Note: the PDK is modified. The flow below ran on ASAP7 with modified .lib files, in which the cells' delays, pin capacitances and power were randomly rescaled. The results are therefore not those of the original ASAP7. The other PDK files (.lef, .gds, wire RC) are unchanged.

--- src/rtl/basketball_game_timer.sv ---
// basketball_game_timer
// Game clock (M:SS, BCD) and shot clock (SS, BCD) controller for the
// scoreboard. One game second elapses per rising edge of the 1 Hz divider
// output, sampled on the 50 MHz system clock.
//
// Ports:
//   clock_in        50 MHz system clock, rising edge
//   reset           asynchronous, active-high
//   tick_1hz_in     1 Hz square wave (asynchronous phase)
//   start_pause     one-cycle pulse, toggles run/pause
//   shot_reset      one-cycle pulse, reloads the shot clock
//   next_period     one-cycle pulse, leaves period end
//   min_out         minutes, binary 0..10
//   sec_tens_out    seconds tens digit 0..5
//   sec_units_out   seconds units digit 0..9
//   shot_tens_out   shot clock tens digit
//   shot_units_out  shot clock units digit
//   period_out      current period 1..NUM_PERIODS
//   running         high while the clocks run
//   shot_violation  one-cycle pulse when the shot clock expires
//   period_end      one-cycle pulse when the game clock expires
//   game_over       level, high once the last period has ended
module basketball_game_timer #(
   parameter int PERIOD_MINUTES = 10,
   parameter int NUM_PERIODS    = 4,
   parameter int SHOT_SECONDS   = 24
) (
   input  logic       clock_in,
   input  logic       reset,
   input  logic       tick_1hz_in,
   input  logic       start_pause,
   input  logic       shot_reset,
   input  logic       next_period,
   output logic [3:0] min_out,
   output logic [2:0] sec_tens_out,
   output logic [3:0] sec_units_out,
   output logic [2:0] shot_tens_out,
   output logic [3:0] shot_units_out,
   output logic [2:0] period_out,
   output logic       running,
   output logic       shot_violation,
   output logic       period_end,
   output logic       game_over
);

   localparam logic [3:0] MIN_LOAD        = 4'(PERIOD_MINUTES);
   localparam logic [2:0] SHOT_TENS_LOAD  = 3'(SHOT_SECONDS / 10);
   localparam logic [3:0] SHOT_UNITS_LOAD = 4'(SHOT_SECONDS % 10);
   localparam logic [2:0] LAST_PERIOD     = 3'(NUM_PERIODS);

   typedef enum logic [2:0] {
      ST_IDLE       = 3'd0,
      ST_RUNNING    = 3'd1,
      ST_PAUSED     = 3'd2,
      ST_PERIOD_END = 3'd3,
      ST_GAME_OVER  = 3'd4
   } state_t;

   state_t state_r;
   state_t state_nxt;

   logic s1_r;
   logic s2_r;
   logic s3_r;
   logic tick_s;

   logic [10:0] game_dec_s;
   logic [6:0]  shot_dec_s;
   logic        game_last_s;
   logic        shot_last_s;

   logic [3:0] min_nxt;
   logic [2:0] sec_tens_nxt;
   logic [3:0] sec_units_nxt;
   logic [2:0] shot_tens_nxt;
   logic [3:0] shot_units_nxt;
   logic [2:0] period_nxt;
   logic       shot_violation_nxt;
   logic       period_end_nxt;

   // Saturating BCD decrement of M:SS, returned as {min, tens, units}.
   function automatic logic [10:0] dec_game(input logic [3:0] m,
                                            input logic [2:0] t,
                                            input logic [3:0] u);
      logic [10:0] r;
      if (u != 4'd0) begin
         r = {m, t, u - 4'd1};
      end else if (t != 3'd0) begin
         r = {m, t - 3'd1, 4'd9};
      end else if (m != 4'd0) begin
         r = {m - 4'd1, 3'd5, 4'd9};
      end else begin
         r = {m, t, u};
      end
      return r;
   endfunction

   // Saturating BCD decrement of SS, returned as {tens, units}.
   function automatic logic [6:0] dec_shot(input logic [2:0] t,
                                           input logic [3:0] u);
      logic [6:0] r;
      if (u != 4'd0) begin
         r = {t, u - 4'd1};
      end else if (t != 3'd0) begin
         r = {t - 3'd1, 4'd9};
      end else begin
         r = {t, u};
      end
      return r;
   endfunction

   // Synchronise the 1 Hz wave and keep one extra stage for edge detection.
   always_ff @(posedge clock_in or posedge reset) begin
      if (reset) begin
         s1_r <= 1'b0;
         s2_r <= 1'b0;
         s3_r <= 1'b0;
      end else begin
         s1_r <= tick_1hz_in;
         s2_r <= s1_r;
         s3_r <= s2_r;
      end
   end

   // A held-high input yields s2 = s3 = 1, so only one tick per rising edge.
   assign tick_s = s2_r & ~s3_r;

   assign game_dec_s  = dec_game(min_out, sec_tens_out, sec_units_out);
   assign shot_dec_s  = dec_shot(shot_tens_out, shot_units_out);
   // "Last second" means this tick takes the clock to zero.
   assign game_last_s = (min_out == 4'd0) && (sec_tens_out == 3'd0) &&
                        (sec_units_out == 4'd1);
   assign shot_last_s = (shot_tens_out == 3'd0) && (shot_units_out == 4'd1);

   // Next-state and next-counter logic.
   always_comb begin
      state_nxt          = state_r;
      min_nxt            = min_out;
      sec_tens_nxt       = sec_tens_out;
      sec_units_nxt      = sec_units_out;
      shot_tens_nxt      = shot_tens_out;
      shot_units_nxt     = shot_units_out;
      period_nxt         = period_out;
      shot_violation_nxt = 1'b0;
      period_end_nxt     = 1'b0;

      case (state_r)
         ST_IDLE, ST_PAUSED: begin
            if (shot_reset) begin
               shot_tens_nxt  = SHOT_TENS_LOAD;
               shot_units_nxt = SHOT_UNITS_LOAD;
            end else begin
               shot_tens_nxt  = shot_tens_out;
               shot_units_nxt = shot_units_out;
            end
            if (start_pause) begin
               state_nxt = ST_RUNNING;
            end else begin
               state_nxt = state_r;
            end
         end

         ST_RUNNING: begin
            // start_pause and shot_reset both take priority over a tick.
            if (start_pause || shot_reset) begin
               if (shot_reset) begin
                  shot_tens_nxt  = SHOT_TENS_LOAD;
                  shot_units_nxt = SHOT_UNITS_LOAD;
               end else begin
                  shot_tens_nxt  = shot_tens_out;
                  shot_units_nxt = shot_units_out;
               end
               if (start_pause) begin
                  state_nxt = ST_PAUSED;
               end else begin
                  state_nxt = ST_RUNNING;
               end
            end else if (tick_s) begin
               {min_nxt, sec_tens_nxt, sec_units_nxt} = game_dec_s;
               {shot_tens_nxt, shot_units_nxt}        = shot_dec_s;
               // Period end wins over a simultaneous shot expiry.
               if (game_last_s) begin
                  period_end_nxt = 1'b1;
                  if (period_out < LAST_PERIOD) begin
                     state_nxt = ST_PERIOD_END;
                  end else begin
                     state_nxt = ST_GAME_OVER;
                  end
               end else if (shot_last_s) begin
                  shot_violation_nxt = 1'b1;
                  state_nxt          = ST_PAUSED;
               end else begin
                  state_nxt = ST_RUNNING;
               end
            end else begin
               state_nxt = ST_RUNNING;
            end
         end

         ST_PERIOD_END: begin
            if (next_period && (period_out < LAST_PERIOD)) begin
               period_nxt     = period_out + 3'd1;
               min_nxt        = MIN_LOAD;
               sec_tens_nxt   = 3'd0;
               sec_units_nxt  = 4'd0;
               shot_tens_nxt  = SHOT_TENS_LOAD;
               shot_units_nxt = SHOT_UNITS_LOAD;
               state_nxt      = ST_IDLE;
            end else begin
               state_nxt = ST_PERIOD_END;
            end
         end

         ST_GAME_OVER: begin
            state_nxt = ST_GAME_OVER;
         end

         default: begin
            state_nxt = ST_IDLE;
         end
      endcase
   end

   // State, counter and output registers.
   always_ff @(posedge clock_in or posedge reset) begin
      if (reset) begin
         state_r        <= ST_IDLE;
         min_out        <= MIN_LOAD;
         sec_tens_out   <= 3'd0;
         sec_units_out  <= 4'd0;
         shot_tens_out  <= SHOT_TENS_LOAD;
         shot_units_out <= SHOT_UNITS_LOAD;
         period_out     <= 3'd1;
         running        <= 1'b0;
         shot_violation <= 1'b0;
         period_end     <= 1'b0;
         game_over      <= 1'b0;
      end else begin
         state_r        <= state_nxt;
         min_out        <= min_nxt;
         sec_tens_out   <= sec_tens_nxt;
         sec_units_out  <= sec_units_nxt;
         shot_tens_out  <= shot_tens_nxt;
         shot_units_out <= shot_units_nxt;
         period_out     <= period_nxt;
         running        <= (state_nxt == ST_RUNNING);
         shot_violation <= shot_violation_nxt;
         period_end     <= period_end_nxt;
         game_over      <= (state_nxt == ST_GAME_OVER);
      end
   end

endmodule

--- config.mk ---
export PLATFORM = asap7
export DESIGN_NAME = basketball_game_timer
export DESIGN_NICKNAME = d
export VERILOG_FILES = /design/src/rtl/basketball_game_timer.sv
export SDC_FILE = /design/constraint.sdc
export NUM_CORES = 1
export LEC_CHECK = 0
export CAP_MARGIN = 0
export CORE_MARGIN = 2
export CORE_UTILIZATION = 42
export CORNER = WC
export DETAILED_ROUTE_END_ITERATION = 10
export DONT_BUFFER_PORTS = 1
export SYNTH_ARGS = -nofsm -noshare
export SYNTH_HDL_FRONTEND = slang
export SYNTH_SLANG_ARGS = --single-unit
export TNS_END_PERCENT = 100
export WC_NLDM_LIB_FILES = /design/modified/asap7sc7p5t_AO_RVT_SS_nldm_211120.lib /design/modified/asap7sc7p5t_INVBUF_RVT_SS_nldm_220122.lib /design/modified/asap7sc7p5t_OA_RVT_SS_nldm_211120.lib /design/modified/asap7sc7p5t_SIMPLE_RVT_SS_nldm_211120.lib /design/modified/asap7sc7p5t_SEQ_RVT_SS_nldm_220123.lib
--- constraint.sdc ---
# times in ps, capacitances in fF
create_clock -name clock_in -period 1015 [get_ports clock_in]
set_input_delay 203 -clock clock_in [delete_from_list [all_inputs] [get_ports clock_in]]
set_output_delay 203 -clock clock_in [all_outputs]
set_load 1 [all_outputs]
--- asap7_excerpts/config.mk ---
# Excerpt of asap7/config.mk
# A value set with ?= is a default, which the design's own settings replace.
export DONT_USE_CELLS          = *x1p*_ASAP7* *xp*_ASAP7*
export DONT_USE_CELLS          += SDF* ICG*
export MIN_ROUTING_LAYER       ?= M2
export MIN_CLK_ROUTING_LAYER   ?= M4
export MAX_ROUTING_LAYER       ?= M7
--- asap7_excerpts/tech.lef ---
# Excerpt of asap7/lef/asap7_tech_1x_201209.lef
LAYER M1
  TYPE ROUTING ;
  DIRECTION VERTICAL ;
  PITCH 0.036 ;
  WIDTH 0.018 ;
END M1
LAYER M2
  TYPE ROUTING ;
  DIRECTION HORIZONTAL ;
  WIDTH 0.018 ;
  PITCH 0.045 0.036 ;
END M2
LAYER M3
  TYPE ROUTING ;
  DIRECTION VERTICAL ;
  PITCH 0.036 ;
  WIDTH 0.018 ;
END M3
LAYER M4
  TYPE ROUTING ;
  DIRECTION HORIZONTAL ;
  PITCH 0.048 ;
  WIDTH 0.024 ;
END M4
LAYER M5
  TYPE ROUTING ;
  DIRECTION VERTICAL ;
  PITCH 0.048 ;
  WIDTH 0.024 ;
END M5
LAYER M6
  TYPE ROUTING ;
  DIRECTION HORIZONTAL ;
  PITCH 0.064 ;
  WIDTH 0.032 ;
END M6
LAYER M7
  TYPE ROUTING ;
  DIRECTION VERTICAL ;
  PITCH 0.064 ;
  WIDTH 0.032 ;
  TYPE ROUTING ;
  DIRECTION VERTICAL ;
END M7
# Excerpt of asap7/lef/asap7sc7p5t_28_R_1x_220121a.lef
SITE asap7sc7p5t
  CLASS CORE ;
  SIZE 0.054 BY 0.270 ;
END asap7sc7p5t
--- asap7_excerpts/setRC.tcl ---
# Excerpt of asap7/setRC.tcl
# Resistance in kohm and capacitance in fF, per um of wire. Final timing uses extracted values instead.
set_layer_rc -layer M2 -resistance 4.62311E-02 -capacitance 1.84542E-01
set_layer_rc -layer M3 -resistance 3.63251E-02 -capacitance 1.53955E-01
set_layer_rc -layer M4 -resistance 2.03083E-02 -capacitance 1.89434E-01
set_layer_rc -layer M5 -resistance 1.93005E-02 -capacitance 1.71593E-01
set_layer_rc -layer M6 -resistance 1.18619E-02 -capacitance 1.76146E-01
set_layer_rc -layer M7 -resistance 1.25311E-02 -capacitance 1.47030E-01
set_wire_rc -signal -resistance 3.23151E-02 -capacitance 1.73323E-01
set_wire_rc -clock -resistance 5.13971E-02 -capacitance 1.44549E-01
--- asap7_excerpts/modified/cells.lib ---
/* modified .lib (not the original values) */
/* An excerpt, not the whole library; the values are the modified ones that the flow read. It holds,
   for a selection of cell families, the type with the most total area after synthesis (run 1). It
   also covers part of the worst setup path after layout (run 1). Delay tables are given for some
   arcs of that path, cut to the rows and columns near its slews and loads. Of an arc's conditions,
   only those that set its delay on the path are kept. The other tables are samples, cut to their
   first index points. All files have the units and conditions of the first. Other cells, attributes
   and tables are omitted. */
/* /design/modified/asap7sc7p5t_AO_RVT_SS_nldm_211120.lib (modified) */
library (asap7sc7p5t_AO_RVT_SS_nldm_211120) {
  delay_model : table_lookup;
  capacitive_load_unit (1,ff);
  leakage_power_unit : "1pW";
  time_unit : "1ps";
  voltage_unit : "1V";
  nom_voltage : 0.63;
  lu_table_template (delay_template_7x7_x1) {
    variable_1 : input_net_transition;
    variable_2 : total_output_net_capacitance;
  }
  cell (AO21x1_ASAP7_75t_R) {
    area : 0.08748;
    leakage_power () {
      value : 925.431;
    }
    pin (Y) {
      direction : output;
      function : "(A1 * A2) + (B)";
      timing () {
        related_pin : "A1";
        timing_sense : positive_unate;
        timing_type : combinational;
        cell_rise (delay_template_7x7_x1) {
          index_1 ("5, 10, 20");
          index_2 ("0.72, 1.44, 2.88");
          values ( \
            "28.21, 34.2128, 45.2725", \
            "29.6536, 35.66, 46.7181", \
            "32.4456, 38.4129, 49.4746" \
          );
        }
      }
    }
    pin (A1) {
      direction : input;
      capacitance : 0.560812;
    }
    pin (A2) {
      direction : input;
      capacitance : 0.575795;
    }
    pin (B) {
      direction : input;
      capacitance : 0.576764;
    }
  }
}
/* /design/modified/asap7sc7p5t_INVBUF_RVT_SS_nldm_220122.lib (modified) */
library (asap7sc7p5t_INVBUF_RVT_SS_nldm_211120) {
  lu_table_template (delay_template_7x7_x1) {
    variable_1 : input_net_transition;
    variable_2 : total_output_net_capacitance;
  }
  power_lut_template (power_template_7x7_x1) {
    variable_1 : input_transition_time;
    variable_2 : total_output_net_capacitance;
  }
  cell (BUFx6f_ASAP7_75t_R) {
    area : 0.1458;
    leakage_power () {
      value : 2376.24;
    }
    pin (Y) {
      direction : output;
      function : "A";
      timing () {
        related_pin : "A";
        timing_sense : positive_unate;
        timing_type : combinational;
        cell_rise (delay_template_7x7_x1) {
          index_1 ("5, 10");
          index_2 ("2.88, 5.76, 11.52");
          values ( \
            "25.8722, 30.6448, 39.1127", \
            "28.2686, 33.1225, 41.5196" \
          );
        }
      }
    }
    pin (A) {
      direction : input;
      capacitance : 0.940162;
    }
  }
  cell (INVx1_ASAP7_75t_R) {
    area : 0.04374;
    leakage_power () {
      value : 544.512;
    }
    pin (Y) {
      direction : output;
      function : "!A";
      internal_power () {
        related_pin : "A";
        rise_power (power_template_7x7_x1) {
          index_1 ("5, 10");
          index_2 ("0.72, 1.44, 2.88");
          values ( \
            "0.130395, 0.132408, 0.133839", \
            "0.126667, 0.129536, 0.131223" \
          );
        }
      }
    }
    pin (A) {
      direction : input;
      capacitance : 0.491951;
    }
  }
  cell (INVx2_ASAP7_75t_R) {
    area : 0.05832;
    pin (Y) {
      direction : output;
      function : "!A";
      timing () {
        related_pin : "A";
        timing_sense : negative_unate;
        timing_type : combinational;
        cell_rise (delay_template_7x7_x1) {
          index_1 ("80, 160, 320");
          index_2 ("1.44, 2.88, 5.76");
          values ( \
            "37.0988, 51.2307, 72.1817", \
            "48.5613, 67.7949, 96.9533", \
            "62.8554, 89.412, 129.94" \
          );
        }
      }
    }
    pin (A) {
      direction : input;
      capacitance : 0.942956;
    }
  }
}
/* /design/modified/asap7sc7p5t_OA_RVT_SS_nldm_211120.lib (modified) */
library (asap7sc7p5t_OA_RVT_SS_nldm_211120) {
  lu_table_template (delay_template_7x7_x1) {
    variable_1 : input_net_transition;
    variable_2 : total_output_net_capacitance;
  }
  cell (OA211x2_ASAP7_75t_R) {
    area : 0.11664;
    pin (Y) {
      direction : output;
      function : "(A1 * B * C) + (A2 * B * C)";
      timing () {
        related_pin : "C";
        timing_sense : positive_unate;
        timing_type : combinational;
        when : "(A1 * !A2 * B)";
        cell_fall (delay_template_7x7_x1) {
          index_1 ("80, 160");
          index_2 ("5.76, 11.52");
          values ( \
            "145.772, 170.238", \
            "186.028, 210.776" \
          );
        }
      }
    }
    pin (A1) {
      direction : input;
      capacitance : 0.407266;
    }
    pin (A2) {
      direction : input;
      capacitance : 0.433263;
    }
    pin (B) {
      direction : input;
      capacitance : 0.328448;
    }
    pin (C) {
      direction : input;
      capacitance : 0.33764;
    }
  }
  cell (OAI21x1_ASAP7_75t_R) {
    area : 0.11664;
    leakage_power () {
      value : 1107.34;
    }
    pin (Y) {
      direction : output;
      function : "(!A1 * !A2) + (!B)";
    }
    pin (A1) {
      direction : input;
      capacitance : 0.925416;
    }
    pin (A2) {
      direction : input;
      capacitance : 0.78693;
    }
    pin (B) {
      direction : input;
      capacitance : 1.0508;
    }
  }
}
/* /design/modified/asap7sc7p5t_SIMPLE_RVT_SS_nldm_211120.lib (modified) */
library (asap7sc7p5t_SIMPLE_RVT_SS_nldm_211120) {
  lu_table_template (delay_template_7x7_x1) {
    variable_1 : input_net_transition;
    variable_2 : total_output_net_capacitance;
  }
  power_lut_template (power_template_7x7_x1) {
    variable_1 : input_transition_time;
    variable_2 : total_output_net_capacitance;
  }
  cell (AND2x2_ASAP7_75t_R) {
    area : 0.08748;
    leakage_power () {
      value : 1558.34;
    }
    pin (Y) {
      direction : output;
      function : "(A * B)";
    }
    pin (A) {
      direction : input;
      capacitance : 0.478821;
    }
    pin (B) {
      direction : input;
      capacitance : 0.524715;
    }
  }
  cell (AND3x1_ASAP7_75t_R) {
    area : 0.08748;
    pin (Y) {
      direction : output;
      function : "(A * B * C)";
      timing () {
        related_pin : "A";
        timing_sense : positive_unate;
        timing_type : combinational;
        cell_rise (delay_template_7x7_x1) {
          index_1 ("40, 80");
          index_2 ("5.76, 11.52, 23.04");
          values ( \
            "144.545, 213.816, 351.584", \
            "162.449, 231.809, 369.617" \
          );
        }
      }
    }
    pin (A) {
      direction : input;
      capacitance : 0.587075;
    }
    pin (B) {
      direction : input;
      capacitance : 0.546912;
    }
    pin (C) {
      direction : input;
      capacitance : 0.546067;
    }
  }
  cell (NAND2x1_ASAP7_75t_R) {
    area : 0.08748;
    leakage_power () {
      value : 632.338;
    }
    pin (Y) {
      direction : output;
      function : "(!A) + (!B)";
      timing () {
        related_pin : "B";
        timing_sense : negative_unate;
        timing_type : combinational;
        cell_fall (delay_template_7x7_x1) {
          index_1 ("160, 320");
          index_2 ("0.72, 1.44, 2.88");
          values ( \
            "49.3688, 66.1753, 92.3839", \
            "60.291, 83.2038, 119.641" \
          );
        }
      }
      internal_power () {
        related_pin : "B";
        rise_power (power_template_7x7_x1) {
          index_1 ("5, 10");
          index_2 ("0.72, 1.44, 2.88");
          values ( \
            "0.233799, 0.241112, 0.246432", \
            "0.224197, 0.233354, 0.239696" \
          );
        }
      }
    }
    pin (A) {
      direction : input;
      capacitance : 0.693674;
    }
    pin (B) {
      direction : input;
      capacitance : 0.693333;
    }
  }
  cell (NOR2x1_ASAP7_75t_R) {
    area : 0.08748;
    leakage_power () {
      value : 784.467;
    }
    pin (Y) {
      direction : output;
      function : "(!A * !B)";
      timing () {
        related_pin : "A";
        timing_sense : negative_unate;
        timing_type : combinational;
        cell_rise (delay_template_7x7_x1) {
          index_1 ("5, 10");
          index_2 ("0.72, 1.44");
          values ( \
            "14.9208, 19.8964", \
            "16.6672, 21.6797" \
          );
        }
      }
    }
    pin (A) {
      direction : input;
      capacitance : 0.723958;
    }
    pin (B) {
      direction : input;
      capacitance : 0.735854;
    }
  }
  cell (OR3x1_ASAP7_75t_R) {
    area : 0.08748;
    leakage_power () {
      value : 504.731;
    }
    pin (Y) {
      direction : output;
      function : "(A) + (B) + (C)";
      timing () {
        related_pin : "A";
        timing_sense : positive_unate;
        timing_type : combinational;
        cell_fall (delay_template_7x7_x1) {
          index_1 ("10, 20, 40");
          index_2 ("0.72, 1.44");
          values ( \
            "78.7446, 89.3551", \
            "82.9953, 93.6033", \
            "93.6392, 104.181" \
          );
        }
      }
    }
    pin (A) {
      direction : input;
      capacitance : 0.593113;
    }
    pin (B) {
      direction : input;
      capacitance : 0.551775;
    }
    pin (C) {
      direction : input;
      capacitance : 0.552338;
    }
  }
  cell (TIEHIx1_ASAP7_75t_R) {
    area : 0.04374;
    leakage_power () {
      value : 0.631971;
    }
    pin (H) {
      direction : output;
      function : "1";
    }
  }
  cell (XNOR2x2_ASAP7_75t_R) {
    area : 0.16038;
    leakage_power () {
      value : 2591.17;
    }
    pin (Y) {
      direction : output;
      function : "(A * B) + (!A * !B)";
      timing () {
        related_pin : "A";
        timing_sense : positive_unate;
        timing_type : combinational;
        when : "B";
        cell_rise (delay_template_7x7_x1) {
          index_1 ("5, 10, 20");
          index_2 ("1.44, 2.88, 5.76");
          values ( \
            "41.2492, 48.8617, 62.0148", \
            "42.961, 50.5763, 63.7307", \
            "46.335, 53.9363, 67.0948" \
          );
        }
      }
    }
    pin (A) {
      direction : input;
      capacitance : 0.685665;
    }
    pin (B) {
      direction : input;
      capacitance : 0.652681;
    }
  }
}
/* /design/modified/asap7sc7p5t_SEQ_RVT_SS_nldm_220123.lib (modified) */
library (asap7sc7p5t_SEQ_RVT_SS_nldm_220123) {
  lu_table_template (delay_template_7x7) {
    variable_1 : input_net_transition;
    variable_2 : total_output_net_capacitance;
  }
  power_lut_template (passive_power_template_7x1) {
    variable_1 : input_transition_time;
  }
  cell (DFFASRHQNx1_ASAP7_75t_R) {
    area : 0.37908;
    leakage_power () {
      value : 2562.81;
    }
    pin (QN) {
      direction : output;
      function : "IQN";
      timing () {
        related_pin : "CLK";
        timing_sense : non_unate;
        timing_type : rising_edge;
        cell_fall (delay_template_7x7) {
          index_1 ("20, 40, 80");
          index_2 ("1.44, 2.88, 5.76, 11.52");
          values ( \
            "106.657, 122.565, 145.575, 182.179", \
            "114.39, 130.309, 153.303, 189.946", \
            "126.768, 142.688, 165.706, 202.355" \
          );
        }
      }
    }
    pin (CLK) {
      direction : input;
      capacitance : 0.48606;
      internal_power () {
        when : "(!D * !RESETN * !SETN * !QN)";
        rise_power (passive_power_template_7x1) {
          index_1 ("5, 10");
          values ( \
            "0.341751, 0.339221" \
          );
        }
      }
    }
    pin (D) {
      direction : input;
      capacitance : 0.591148;
    }
    pin (RESETN) {
      direction : input;
      capacitance : 0.788508;
    }
    pin (SETN) {
      direction : input;
      capacitance : 1.14958;
    }
    ff (IQN,IQNN) {
      clear : "!SETN";
      clocked_on : "CLK";
      next_state : "!D";
      preset : "!RESETN";
    }
  }
}
(results with the modified .lib)
### Word level (Yosys, flattened, before mapping)

Index checks and enable logic that the tools add are counted.

* muxes and demuxes: 45
* add/sub/neg operators: 6
* $lt $le $gt $ge: 1
* bitwise operators: 2
* reduce and logical (&&, ||, !) cells: 23
* eq/ne operators: 20

Operator list (number)
* 4-bit 2-to-1 mux: 10
* 3-bit 2-to-1 mux: 12
* 11-bit 2-to-1 mux: 3
* 4-bit one-hot mux with 2 select lines: 2
* 7-bit 2-to-1 mux: 2
* 2-bit inequality test, second input constant: 6
* 3-bit inequality test, second input constant: 4
* 3-bit one-hot mux with 4 select lines: 1
* 4-bit one-hot mux with 3 select lines: 1
* 4-bit nonzero test: 3
* 4-bit by 1-bit subtractor with 4-bit output, second input constant: 3
* 5-bit AND reduction: 2
* 3-bit logical NOT: 3
* 1-bit 2-to-1 mux: 9
* 3-bit one-hot mux with 3 select lines: 1
* 3-bit nonzero test: 3
* 4-bit by 1-bit equality test with 1-bit output, second input constant: 2
* 4-bit inequality test, second input constant: 2
* 7-bit AND reduction: 1
* 3-bit by 1-bit equality test with 1-bit output, second input constant: 2
* 3-bit by 2-bit equality test with 1-bit output, second input constant: 2
* 3-bit equality test, second input constant: 2
* 2-bit 2-to-1 mux: 3
* 3-bit one-hot mux with 2 select lines: 1
* other kinds (13): 17

* output and inout bits: 25
* flip-flop bits (word level): 31

### Longest topological paths before layout

Gate-level depths: netlist (run 1).

* depth in word-level cells: 8
* gate-level depth with buffers: 8
* mapped depth without buffers: 6

### Least setup slack after synthesis (run 1)

No wires, ideal clock.

* path type: register -> register
* start: reg state_r[0]
* end: reg shot_units_out[1]
* library setup time: 18.2 ps
* cell stages (with the launch flop): 9
* setup slack: 358.0 ps
* arrival: 638.8 ps
* cell sequence: DFFASRHQNx1 -> INVx2 -> AND3x1 -> BUFx3 -> NAND2x1 -> OA211x2 -> BUFx6f -> AND5x1 -> OR3x1

* cells in the longest elaborated chain, start to end: 4
* elaborated cells between the ends (all ways): 11
* those cells by class: eq/ne (6); mux (1); reduce/logical (4)

RTL lines
* start, declared: line 59 `state_t state_r;`
* start signal, assigned: line 239 `state_r <= state_nxt;`
* 3-bit by 2-bit equality test with 1-bit output or 3-bit logical NOT (tied branches): line 147 `case (state_r)`
* 2-bit OR reduction: line 147
* 3-bit nonzero test (no line)
* 4-bit AND reduction (no line)
* end signal, assigned: line 244 `shot_units_out <= shot_units_nxt;`
* end, declared: line 38 `output logic [3:0] shot_units_out,`

Parallel ways exist; a longest one is shown, timed or not.
A chain may end at the register's enable or synchronous reset.

### Worst setup path in the final report (run 1)

Ends and elaborated chain as after synthesis.

### The excerpt's cells in the synthesized netlist (run 1)

Cells by type
* DFFASRHQNx1: number 30, total area 11.372 sq um
* NAND2x1: number 17, total area 1.487 sq um
* INVx1: number 32, total area 1.400 sq um
* AND2x2: number 13, total area 1.137 sq um
* AND3x1: number 13, total area 1.137 sq um
* AO21x1: number 12, total area 1.050 sq um
* OAI21x1: number 9, total area 1.050 sq um
* OR3x1: number 8, total area 0.700 sq um
* XNOR2x2: number 4, total area 0.642 sq um
* NOR2x1: number 5, total area 0.437 sq um
* OA211x2: number 3, total area 0.350 sq um
* BUFx6f: number 2, total area 0.292 sq um
* INVx2: number 4, total area 0.233 sq um
* TIEHIx1: number 1, total area 0.044 sq um
* other types (17): number 45, total area 5.059 sq um
* total: number 198, total area 26.390 sq um

### Slew, load and delay along the final worst setup path (run 1)

Loads are pin plus wire capacitance. Wire resistance can move a delay away from a plain table lookup.

* path type: register -> register
* clock arrival at the launching flip-flop: 92.5 ps

Arcs
* DFFASRHQNx1: pins CLK->QN, transitions rise->fall, input wire delay 0.0 ps, input transition 52.5 ps, fanout 6, load capacitance 4.34 fF, cell delay 145.7 ps
* INVx2: pins A->Y, transitions fall->rise, input wire delay 0.4 ps, input transition 86.1 ps, fanout 4, load capacitance 2.54 fF, cell delay 49.0 ps
* AND3x1: pins A->Y, transitions rise->rise, input wire delay 0.1 ps, input transition 60.2 ps, fanout 10, load capacitance 6.62 fF, cell delay 163.6 ps
* NAND2x1: pins B->Y, transitions rise->fall, input wire delay 0.8 ps, input transition 198.1 ps, fanout 3, load capacitance 1.53 fF, cell delay 72.0 ps
* OA211x2: pins C->Y, transitions fall->fall, input wire delay 0.1 ps, input transition 94.0 ps, fanout 8, load capacitance 6.17 fF, cell delay 154.2 ps
* AND5x1: pins E->Y, transitions fall->fall, input wire delay 0.8 ps, input transition 72.4 ps, fanout 1, load capacitance 0.62 fF, cell delay 106.0 ps
* OR3x1: pins A->Y, transitions fall->fall, input wire delay 0.0 ps, input transition 26.0 ps, fanout 1, load capacitance 0.73 fF, cell delay 86.3 ps

* arrival: 871.5 ps
* required time: 1104.7 ps
* setup slack: 233.2 ps

(results with the modified .lib)
==> results of run 1 <==
==> cells in the mapped netlist (all sizes together) <==
| master | n | area [sq um] |
|---|---|---|
| AND2 | 13 | 1.137 |
| AND3 | 14 | 1.239 |
| AND4 | 8 | 0.8311 |
| AND5 | 5 | 0.5832 |
| AO21 | 12 | 1.050 |
| AO22 | 2 | 0.2624 |
| AO221 | 1 | 0.1458 |
| AO32 | 4 | 0.4666 |
| AOI21 | 6 | 0.6998 |
| AOI211 | 1 | 0.1750 |
| BUF | 6 | 0.6561 |
| DFFASRHQN | 30 | 11.37 |
| INV | 36 | 1.633 |
| NAND2 | 17 | 1.487 |
| NAND3 | 1 | 0.1604 |
| NOR2 | 5 | 0.4374 |
| OA21 | 7 | 0.7144 |
| OA211 | 3 | 0.3499 |
| OAI21 | 9 | 1.050 |
| OAI22 | 1 | 0.1458 |
| OR2 | 2 | 0.1750 |
| OR3 | 8 | 0.6998 |
| OR5 | 2 | 0.2333 |
| TIEHI | 1 | 0.04374 |
| XNOR2 | 4 | 0.6415 |
==> placed cells by master, fill, tap and decap left out, types with 5 or more instances in the layout <==
master	Yosys	final
OR3x1	8	8
AND4x1	7	7
AND5x1	5	5
OA21x2	7	7
NOR2x1	5	5
INVx1	32	33
NAND2x1	17	17
AOI21x1	6	6
TIEHIx1	1	30
OAI21x1	9	9
AND3x1	13	13
BUFx2	1	5
AO21x1	12	12
INVx2	4	5
AND2x2	13	13
DFFASRHQNx1	30	30
==> worst max-delay path, cell delays in order, from the launching register on <==
cell         delay (ps)
DFFASRHQNx1         146
INVx2                49
AND3x1              164
NAND2x1              72
OA211x2             154
AND5x1              106
OR3x1                86
==> sequential cells by signal, summed over array words and instances (netlist names) <==
name and cells:
state_r 2, shot_tens_out 3, shot_violation 1, period_out 3, running 1, s1_r 1, shot_units_out 4, s3_r 1
sec_units_out 4, min_out 4, period_end 1, s2_r 1, sec_tens_out 3, game_over 1
==> where the power goes <==
group / total (uW) / switching (uW) / internal [uW]
clock: 13.4 / 9.11 / 4.24
sequential: 67.8 / 11.7 / 56.0
combinational: 60.4 / 29.7 / 30.6
total: 142 / 50.5 / 90.9
==> kinds of logic (layout without fill, tap and decap cells) <==
kind of cell / after synthesis / in the layout / share of synthesized area
XOR/XNOR: 4 / 4 / 0.02431
AO/OA/AOI/OAI: 46 / 46 / 0.1917
AND/OR/NAND/NOR: 75 / 75 / 0.2646
other: 1 / 30 / 0.001657
flip-flops: 30 / 30 / 0.4309
buffers and inverters: 42 / 44 / 0.08674
==> final timing paths <==
| check | startpoint | endpoint | slack (ps) | depth (start not counted) |
|---|---|---|---|---|
| setup reg to reg | state_r[0]$_DFF_PP0_ | shot_units_out[1]$_DFFE_PP0P_ | 233 | 6 |
| setup / recovery | state_r[0]$_DFF_PP0_ | shot_units_out[1]$_DFFE_PP0P_ | 233 | 6 |
| hold / removal | tick_1hz_in | s1_r$_DFF_PP0_ | 68 | 0 |
| hold reg to reg | s1_r$_DFF_PP0_ | s2_r$_DFF_PP0_ | 83 | 1 |
| max in group asynchronous | reset | shot_tens_out[1]$_DFFE_PP1P_ | 763 | 2 |
| min in group asynchronous | reset | sec_units_out[1]$_DFFE_PP0P_ | 135 | 2 |
==> through the flow <==
stage,power [uW],utilization
after CTS,142.7,0.4931
after detailed placement,130.1,0.4855
after global placement,130.0,0.4855
final,141.6,0.4931
after floorplan,125.3,-
after global routing,147.2,0.4931
==> area by class of cell <==
class / count / share of cell area
flip-flops and latches: 30 / 0.3896
repair buffers: 1 / 0.002997
clock buffers: 5 / 0.01249
tie cells: 30 / 0.04495
inverters: 36 / 0.05644
well taps: 56 / 0.05594
clock inverters: 2 / 0.002997
multi-input cells: 125 / 0.4346
==> layer usage <==
metal  global-route usage  vias up
M3                0.08147      120
M2                 0.1096     1013
M5                0.01712        0
M4                0.02097       31
M1                      -      704
M6                      0        0
M7                      0        -
==> summary.md, run 1 <==
| Metric | Value |
|---|---|
| Global-route usage over all layers | `0.04661` |
| DP Wirelength | `430.4 microns` |
| Design area | `29.19 sq um` |
| DRC viols | `0` |
| Setup slack after layout | `approximately 230 ps` |
| Sequential Area | `11.37 sq um` |
| Synthesized cell area | `26.39 sq um` |
| Via count | `approximately 1900` |
| Initial Util | `0.4458` |
| LEAKAGE | `about 0.16 uW` |
| Worst rel slew slack | `0.3686` |
| DP Area | `28.74 sq um` |
| Slew Viols, Final | `0` |
| Max Freq | `1.279 GHz` |
| Status | `finished, final reports clean` |
| Unrepaired setup endpoints after global routing | `no` |
| Final #Nets | `between 200 and 250` |
| Vias per Instance | `6.554` |
| Die ar. | `142.2 sq um` |
| Synth cell types | `31` |
| VDD IR max | `approximately 0.8 mV` |
| FP Rows | `28` |
| Post-CTS Hold Buffers | `0` |
| Area of the multi-input gates | `12.68 sq um` |
| Cell count after synthesis | `198` |
| Fin crit share | `0.7702` |
| Number of port buffers | `0` |
| Clock Skew | `9.279 ps` |
| Worst Setup End Kind | `register` |
| CTS sink count | `30` |
| Final setup TNS | `0 ps` |
| Clock Tree Buf Depth | `2` |
| Final Non-Filler Cells | `between 200 and 300` |
| Max Used Layer | `M5` |
| Required @ worst endpoint | `1105 ps` |
| Vias in the first global route | `1622` |
| WS Path Type | `reg2reg` |
| Syn_area_per_cell | `roughly 0.13 sq um` |
| Die Ht | `11.93 microns` |
| GPL Wtd Cong | `0.5827` |
| Share of cells above drive strength 1 | `0.1834` |
| Fin Hold WS | `68.23 ps` |
| Filler Cell Count | `349` |
| Pin count of the biggest net entering global routing | `31` |
| Layout area overhead | `10.61%` |
| Final hold viol count | `0` |
| Worst-Margin Slew | `202.0 ps` |
| Final ANT Viol Nets | `0` |
| IO Pins | `31` |
| DR iter-0 viols | `57` |
| Startpoint Class | `register` |
| Skew-Pair Late Insertion Delay | `95 ps` |
| Htree depth | `2` |
| CTS tree | `built` |
| Pwr dens | `4851 mW/mm^2` |
| Post-CTS Setup Bufs | `0` |
| Flops & latches, synth | `30` |
| CP arrival | `871 ps` |
| M2 wire length | `approximately 220 microns` |
| Routed wl M3 | `232 microns` |
| GRT overflow | `0` |
| Pre-CTS WS | `237.5 ps` |
| Post-Route WL | `539 microns` |
| Die X | `about 12 microns` |
| Min-Delay Path Class | `in2reg` |
| Minimum clock period after layout | `781.8 ps` |
| Per-cell routed wire length | `1.891 microns` |
| M4 Wirelength | `60 microns` |
| CP max FO | `10` |
| Global-route wire length before repair | `827 microns` |
| Num CTS Buffers | `5` |
| Syn. warnings | `1` |
| CORE AREA | `between 50 and 60 sq um` |
| Final setup vio count | `0` |
| MaxCap Viol Count | `0` |
| Ant diodes | `0` |
| Clock root buffer | `BUFx2` |
| Post-CTS Resized | `0` |
| Seq/Total Area, Yosys | `0.4309` |
| Clk slew on worst S/H paths | `53 ps` |
| Pre-Repair DR Iteration Count | `3` |
| Cells after DPL | `roughly 280` |
No activity file was read; power rests on OpenSTA's default activity.
==> run 2: changes to the inputs <==
clock period = 670 ps   (was 1015 ps; I/O delays follow)
(results with the modified .lib)
==> run 2 against run 1 <==
Sequential share of layout area fell by 2.4 points. Global-route usage rose by 0.31 points. Register-to-register slack got worse by 200 ps. Setup slack got worse by 200 ps. Largest power group is now combinational cells.
==> summary.md, run 2 (synthesis results as in run 1) <==
| Metric | Value |
|---|---|
| Clock root buffer | `BUFx2` |
| Worst Setup End Kind | `register` |
| R2R Setup Slk | `33 ps` |
| FP Rows | `28` |
| CORE AREA | `59.19 sq um` |
| Switching power | `80.44 uW` |
| Fin Hold WS | `34.88 ps` |
| Clock Tree Buf Depth | `2` |
| Seq pwr share | `0.412` |
| IO Pins | `31` |
| DRC viols | `0` |
| Pin count of the biggest net entering global routing | `17` |
| Unrepaired setup endpoints after global routing | `no` |
| Final setup vio count | `0` |
| Post-Route WL | `567 microns` |
| Final setup TNS | `0 ps` |
| Final ANT Viol Nets | `0` |
| Worst-Margin Slew | `around 180 ps` |
| Switching share of power | `0.3480` |
| Die ar. | `~140 sq um` |
| Clock network power share | `0.087` |
| Per-cell routed wire length | `1.853 microns` |
| Comb pwr share | `0.501` |
| Initial Util | `0.4458` |
| DR iter-0 viols | `94` |
| MaxCap Viol Count | `0` |
| Die Ht | `11.93 microns` |
| Pre-Repair DR Iteration Count | `4` |
| Commonest non-fill, non-tap cell in the layout | `INVx1` |
| Filler Cell Count | `around 320` |
| Final #Nets | `256` |
| Required @ worst endpoint | `753 ps` |
| GPL Wtd Cong | `0.5708` |
| Minimum clock period after layout | `636.6 ps` |
| Number of port buffers | `0` |
| Ant diodes | `0` |
| VDD IR max | `1.472 mV` |
| Clock Skew | `between 10 and 15 ps` |
| Global-route usage over all layers | `0.04971` |
| DP Area | `30.55 sq um` |
| Startpoint Class | `register` |
| Max Freq | `1.571 GHz` |
| CP max FO | `5` |
| CP arrival | `720 ps` |
| Skew-Pair Late Insertion Delay | `roughly 96 ps` |
| Pwr dens | `7440 mW/mm^2` |
| Worst rel slew slack | `0.4422` |
| Min-Delay Path Class | `in2reg` |
| Vias in the first global route | `1788` |
| Final hold viol count | `0` |
| Fin crit share | `0.9501` |
| CTS sink count | `30` |
| GRT overflow | `0` |
| Global-route wire length before repair | `about 900 microns` |
| Post-CTS Hold Buffers | `1` |
| Setup slack after layout | `33.45 ps` |
| Status | `finished, final reports clean` |
| WS Path Type | `reg2reg` |
| Regs by FF count | `min_out: 4 flops, sec_units_out: 4 flops, shot_units_out: 4 flops` |
| Clk slew on worst S/H paths | `between 50 and 60 ps` |
| Vias per Instance | `6.569` |
| Layout area overhead | `17.73%` |
| Pre-CTS WS | `around 44 ps` |
| Int Pwr | `150.6 uW` |
| Via count | `2010` |
| LEAKAGE | `0.1780 uW` |
| Post-CTS Setup Bufs | `0` |
| DP Wirelength | `452.9 microns` |
| Htree depth | `2` |
| Num CTS Buffers | `5` |
| Share of cells above drive strength 1 | `0.2520` |
| CTS tree | `built` |
| Die X | `11.93 microns` |
| Design area | `about 31 sq um` |
| Most frequent cells in the layout | `INVx1 (33), DFFASRHQNx1 (30), TIEHIx1 (30), BUFx3 (20), NAND2x1 (17)` |
| Slew Viols, Final | `0` |
| Post-CTS Resized | `0` |
==> run 2: metrics by stage <==
stage | instances | util | power [uW]
2_1_floorplan | 227 | - | 189.7
3_3_place_gp | 298 | 0.5160 | 213.0
3_5_place_dp | 298 | 0.5160 | 212.8
4_1_cts | 306 | 0.5249 | 232.0
5_1_grt | 306 | 0.5249 | 239.8
6_report | 306 | 0.5249 | 231.2
==> run 2: final cells by class <==
| class | instances | area [sq um] | share of cell area |
|---|---|---|---|
| multi-input cells | 125 | 12.68 | 0.4083 |
| tie cells | 30 | 1.312 | 0.04223 |
| clock buffers | 5 | 0.3645 | 0.01173 |
| well taps | 56 | 1.633 | 0.05256 |
| clock inverters | 2 | 0.08748 | 0.002816 |
| inverters | 36 | 1.648 | 0.05303 |
| flip-flops and latches | 30 | 11.37 | 0.3660 |
| repair buffers | 22 | 1.968 | 0.06335 |
==> run 2: worst max-delay path, stage by stage (launching register included) <==
cell and delay, ps:
DFFASRHQNx1 132, AND3x2 130, AND2x2 95, NAND2x1 50, AO21x1 60, NAND3x1 101, OAI21x1 56
==> run 2: routing by layer <==
layer / vias up / GRT usage / wire, microns
M1: 746 / - / -
M6: 0 / 0 / 0
M2: 1115 / 0.1157 / 221
M5: 0 / 0.01712 / 26
M7: - / 0 / 0
M3: 124 / 0.08739 / 253
M4: 25 / 0.02413 / 66
==> run 2: final timing paths <==
| path | startpoint | endpoint | depth (start not counted) |
|---|---|---|---|
| worst max-delay path | sec_units_out[0]$_DFFE_PP0P_ | sec_units_out[3]$_DFFE_PP0P_ | 6 |
| min in group asynchronous | reset | sec_units_out[1]$_DFFE_PP0P_ | 1 |
| worst max register to register | sec_units_out[0]$_DFFE_PP0P_ | sec_units_out[3]$_DFFE_PP0P_ | 6 |
| worst min-delay path | tick_1hz_in | s1_r$_DFF_PP0_ | 1 |
| worst min register to register | s1_r$_DFF_PP0_ | s2_r$_DFF_PP0_ | 1 |
| max in group asynchronous | reset | shot_tens_out[1]$_DFFE_PP1P_ | 2 |
==> run 2: power by group through the flow <==
stage / Combinational (uW) / Clock (uW) / Sequential, uW
floorplan: 90.5 / 0 / 99.3
finish: 116 / 20.2 / 95.3
global placement: 116 / 0 / 97.1
CTS: 116 / 20.7 / 95.2
global route: 121 / 22.3 / 96.3
detailed placement: 116 / 0 / 97.1
==> run 3: changes to the inputs <==
PLACE_DENSITY_LB_ADDON = 0.1   (was unset)
(results with the modified .lib)
==> run 3 against run 2 <==
Register-to-register slack got worse by 2 ps. Flip-flop and latch count unchanged. Final cell count did not move. Sequential power rose by 2%. Critical endpoint is now shot_tens_out[1]$_DFFE_PP1P_. Final area shrank 0.19%. Highest routed layer unchanged. Largest power group unchanged. Largest cell class unchanged.
==> summary.md, run 3 (synthesis results as in run 1) <==
| Metric | Value |
|---|---|
| Status | `finished, final reports clean` |
| Commonest non-fill, non-tap cell in the layout | `INVx1` |
| R2R Setup Slk | `32 ps` |
| CP max stage delay | `121 ps` |
| Ant diodes | `0` |
| Worst Setup End Kind | `register` |
| Via count | `2011` |
| Minimum clock period after layout | `638.1 ps` |
| DP Wirelength | `roughly 470 microns` |
| CORE AREA | `~60 sq um` |
| Per-cell routed wire length | `~1.9 microns` |
| Sequential Area | `11.37 sq um` |
| Most frequent CP cell | `OA211x2` |
| Regs by FF count | `min_out: 4 flops, sec_units_out: 4 flops, shot_units_out: 4 flops` |
| Post-Route WL | `around 570 microns` |
| Final #Nets | `256` |
| Global-route usage over all layers | `0.05018` |
| Post-CTS Resized | `0` |
| Worst-Margin Slew | `232.3 ps` |
| GRT overflow | `0` |
| Clock Skew | `8.908 ps` |
| Final ANT Viol Nets | `0` |
| Global-route wire length before repair | `909 microns` |
| DRC viols | `0` |
| Startpoint Class | `register` |
| Worst hold endpoint | `s1_r$_DFF_PP0_` |
| VDD IR max | `1.238 mV` |
| Slew Viols, Final | `0` |
| Worst flop-to-flop path endpoint | `shot_tens_out[1]$_DFFE_PP1P_` |
| Final hold viol count | `0` |
| CP max FO | `4` |
| Fin crit share | `0.9524` |
| Most frequent cells in the layout | `INVx1 (33), DFFASRHQNx1 (30), TIEHIx1 (30), BUFx3 (21), NAND2x1 (17)` |
| Vias per Instance | `6.572` |
| Initial Util | `0.4458` |
| DR iter-0 viols | `80` |
| Clk slew on worst S/H paths | `56 ps` |
| Required @ worst endpoint | `758 ps` |
| Hold Path Depth | `1` |
| WS Path Type | `reg2reg` |
| Layout area overhead | `17.51%` |
| Unrepaired setup endpoints after global routing | `no` |
| CTS sink count | `30` |
| FP Rows | `28` |
| Final setup vio count | `0` |
| Number of port buffers | `0` |
| Area of the multi-input gates | `12.68 sq um` |
| Cells along the critical path | `INVx2 > AND3x1 > BUFx3 > NAND2x1 > OA211x2 > OA211x2 > OR3x1` |
| Pwr dens | `roughly 7400 mW/mm^2` |
| LEAKAGE | `0.1785 uW` |
| Origin of the critical flop-to-flop path | `state_r[0]$_DFF_PP0_` |
| Die Ht | `11.93 microns` |
| Clock root buffer | `BUFx2` |
| Num CTS Buffers | `5` |
| CP arrival | `726 ps` |
| Skew-Pair Late Insertion Delay | `around 93 ps` |
| Pre-Repair DR Iteration Count | `4` |
| Max Freq | `1.567 GHz` |
| Share of cells above drive strength 1 | `0.2520` |
| Die X | `11.93 microns` |
| Slowest cell on crit path | `DFFASRHQNx1` |
| Die ar. | `~140 sq um` |
| MaxCap Viol Count | `0` |
| IO Pins | `31` |
| DP Area | `30.49 sq um` |
| CTS tree | `built` |
| GPL Wtd Cong | `0.5718` |
| Worst rel slew slack | `0.2742` |
| Htree depth | `2` |
| Clock Tree Buf Depth | `2` |
| Vias in the first global route | `1819` |
| Pin count of the biggest net entering global routing | `22` |
| Final setup TNS | `0 ps` |
| Min-Delay Path Class | `in2reg` |
| Reg2reg path depth | `7` |
| HP Start | `tick_1hz_in` |
| Design area | `31.01 sq um` |
| Filler Cell Count | `337` |
==> run 3: power by group <==
| part | internal (uW) | total, uW | switching, uW |
|---|---|---|---|
| sequential | 84.9 | 97.2 | 12.3 |
| combinational | 57.9 | 112 | 54.0 |
| clock | 6.42 | 19.8 | 13.4 |
| total | 149 | 229 | 79.7 |
==> run 3: layout make-up <==
class	instances	share of cell area
clock inverter	2	0.002821
multi-input combinational	125	0.4090
sequential	30	0.3667
timing repair buffer	22	0.06159
tie	30	0.04231
tap	56	0.05266
inverter	36	0.05313
clock buffer	5	0.01175
==> run 3: how the worst max path moves through the flow <==
stage	end	slack [ps]	from	cells past startpoint
after floorplan	shot_units_out[1]$_DFFE_PP0P_	13	state_r[0]$_DFF_PP0_	8
after global placement	running$_DFF_PP0_	41	sec_tens_out[2]$_DFFE_PP0P_	6
after detailed placement	running$_DFF_PP0_	42	sec_tens_out[2]$_DFFE_PP0P_	6
after CTS	running$_DFF_PP0_	37	sec_tens_out[2]$_DFFE_PP0P_	6
after global routing	shot_units_out[1]$_DFFE_PP0P_	12	shot_tens_out[0]$_DFFE_PP0P_	6
final	shot_tens_out[1]$_DFFE_PP1P_	32	state_r[0]$_DFF_PP0_	7
==> run 3: repair_timing <==
action | 4_1_cts | 5_1_grt
setup buffers | 0 | 0
hold buffers | 1 | 0
endpoints found under the hold margin | 1 | 0
==> run 3: worst max-delay path: cells and delay by family, from the launching register on <==
kind / cells / cell delay (ps)
simple gates: 3 / 218
compound gates: 2 / 198
flops: 1 / 121
buf+inv: 2 / 94
==> run 3: metrics by stage <==
| stage | power [uW] | utilization | hold WS [ps] | std cells | setup WS [ps] |
|---|---|---|---|---|---|
| after floorplan | 189.7 | - | 81.98 | 227 | 13.00 |
| after global placement | 210.1 | 0.5150 | 84.22 | 298 | 41.15 |
| after detailed placement | 211.3 | 0.5150 | 85.73 | 298 | 41.59 |
| after CTS | 230.3 | 0.5239 | 33.41 | 306 | 36.81 |
| after global routing | 238.2 | 0.5239 | 23.53 | 306 | 11.88 |
| final | 229.0 | 0.5239 | 37.56 | 306 | 31.90 |
==> run 3: per-layer routing <==
layer | routed length [microns] | GRT usage | share of wire | vias to the layer above
M1 | - | - | - | 746
M2 | 227 | 0.1177 | 0.40 | 1108
M3 | 246 | 0.09001 | 0.43 | 133
M4 | 69 | 0.02327 | 0.12 | 24
M5 | 23 | 0.01505 | 0.041 | 0
M6 | 0 | 0 | 0 | 0
M7 | 0 | 0 | 0 | -
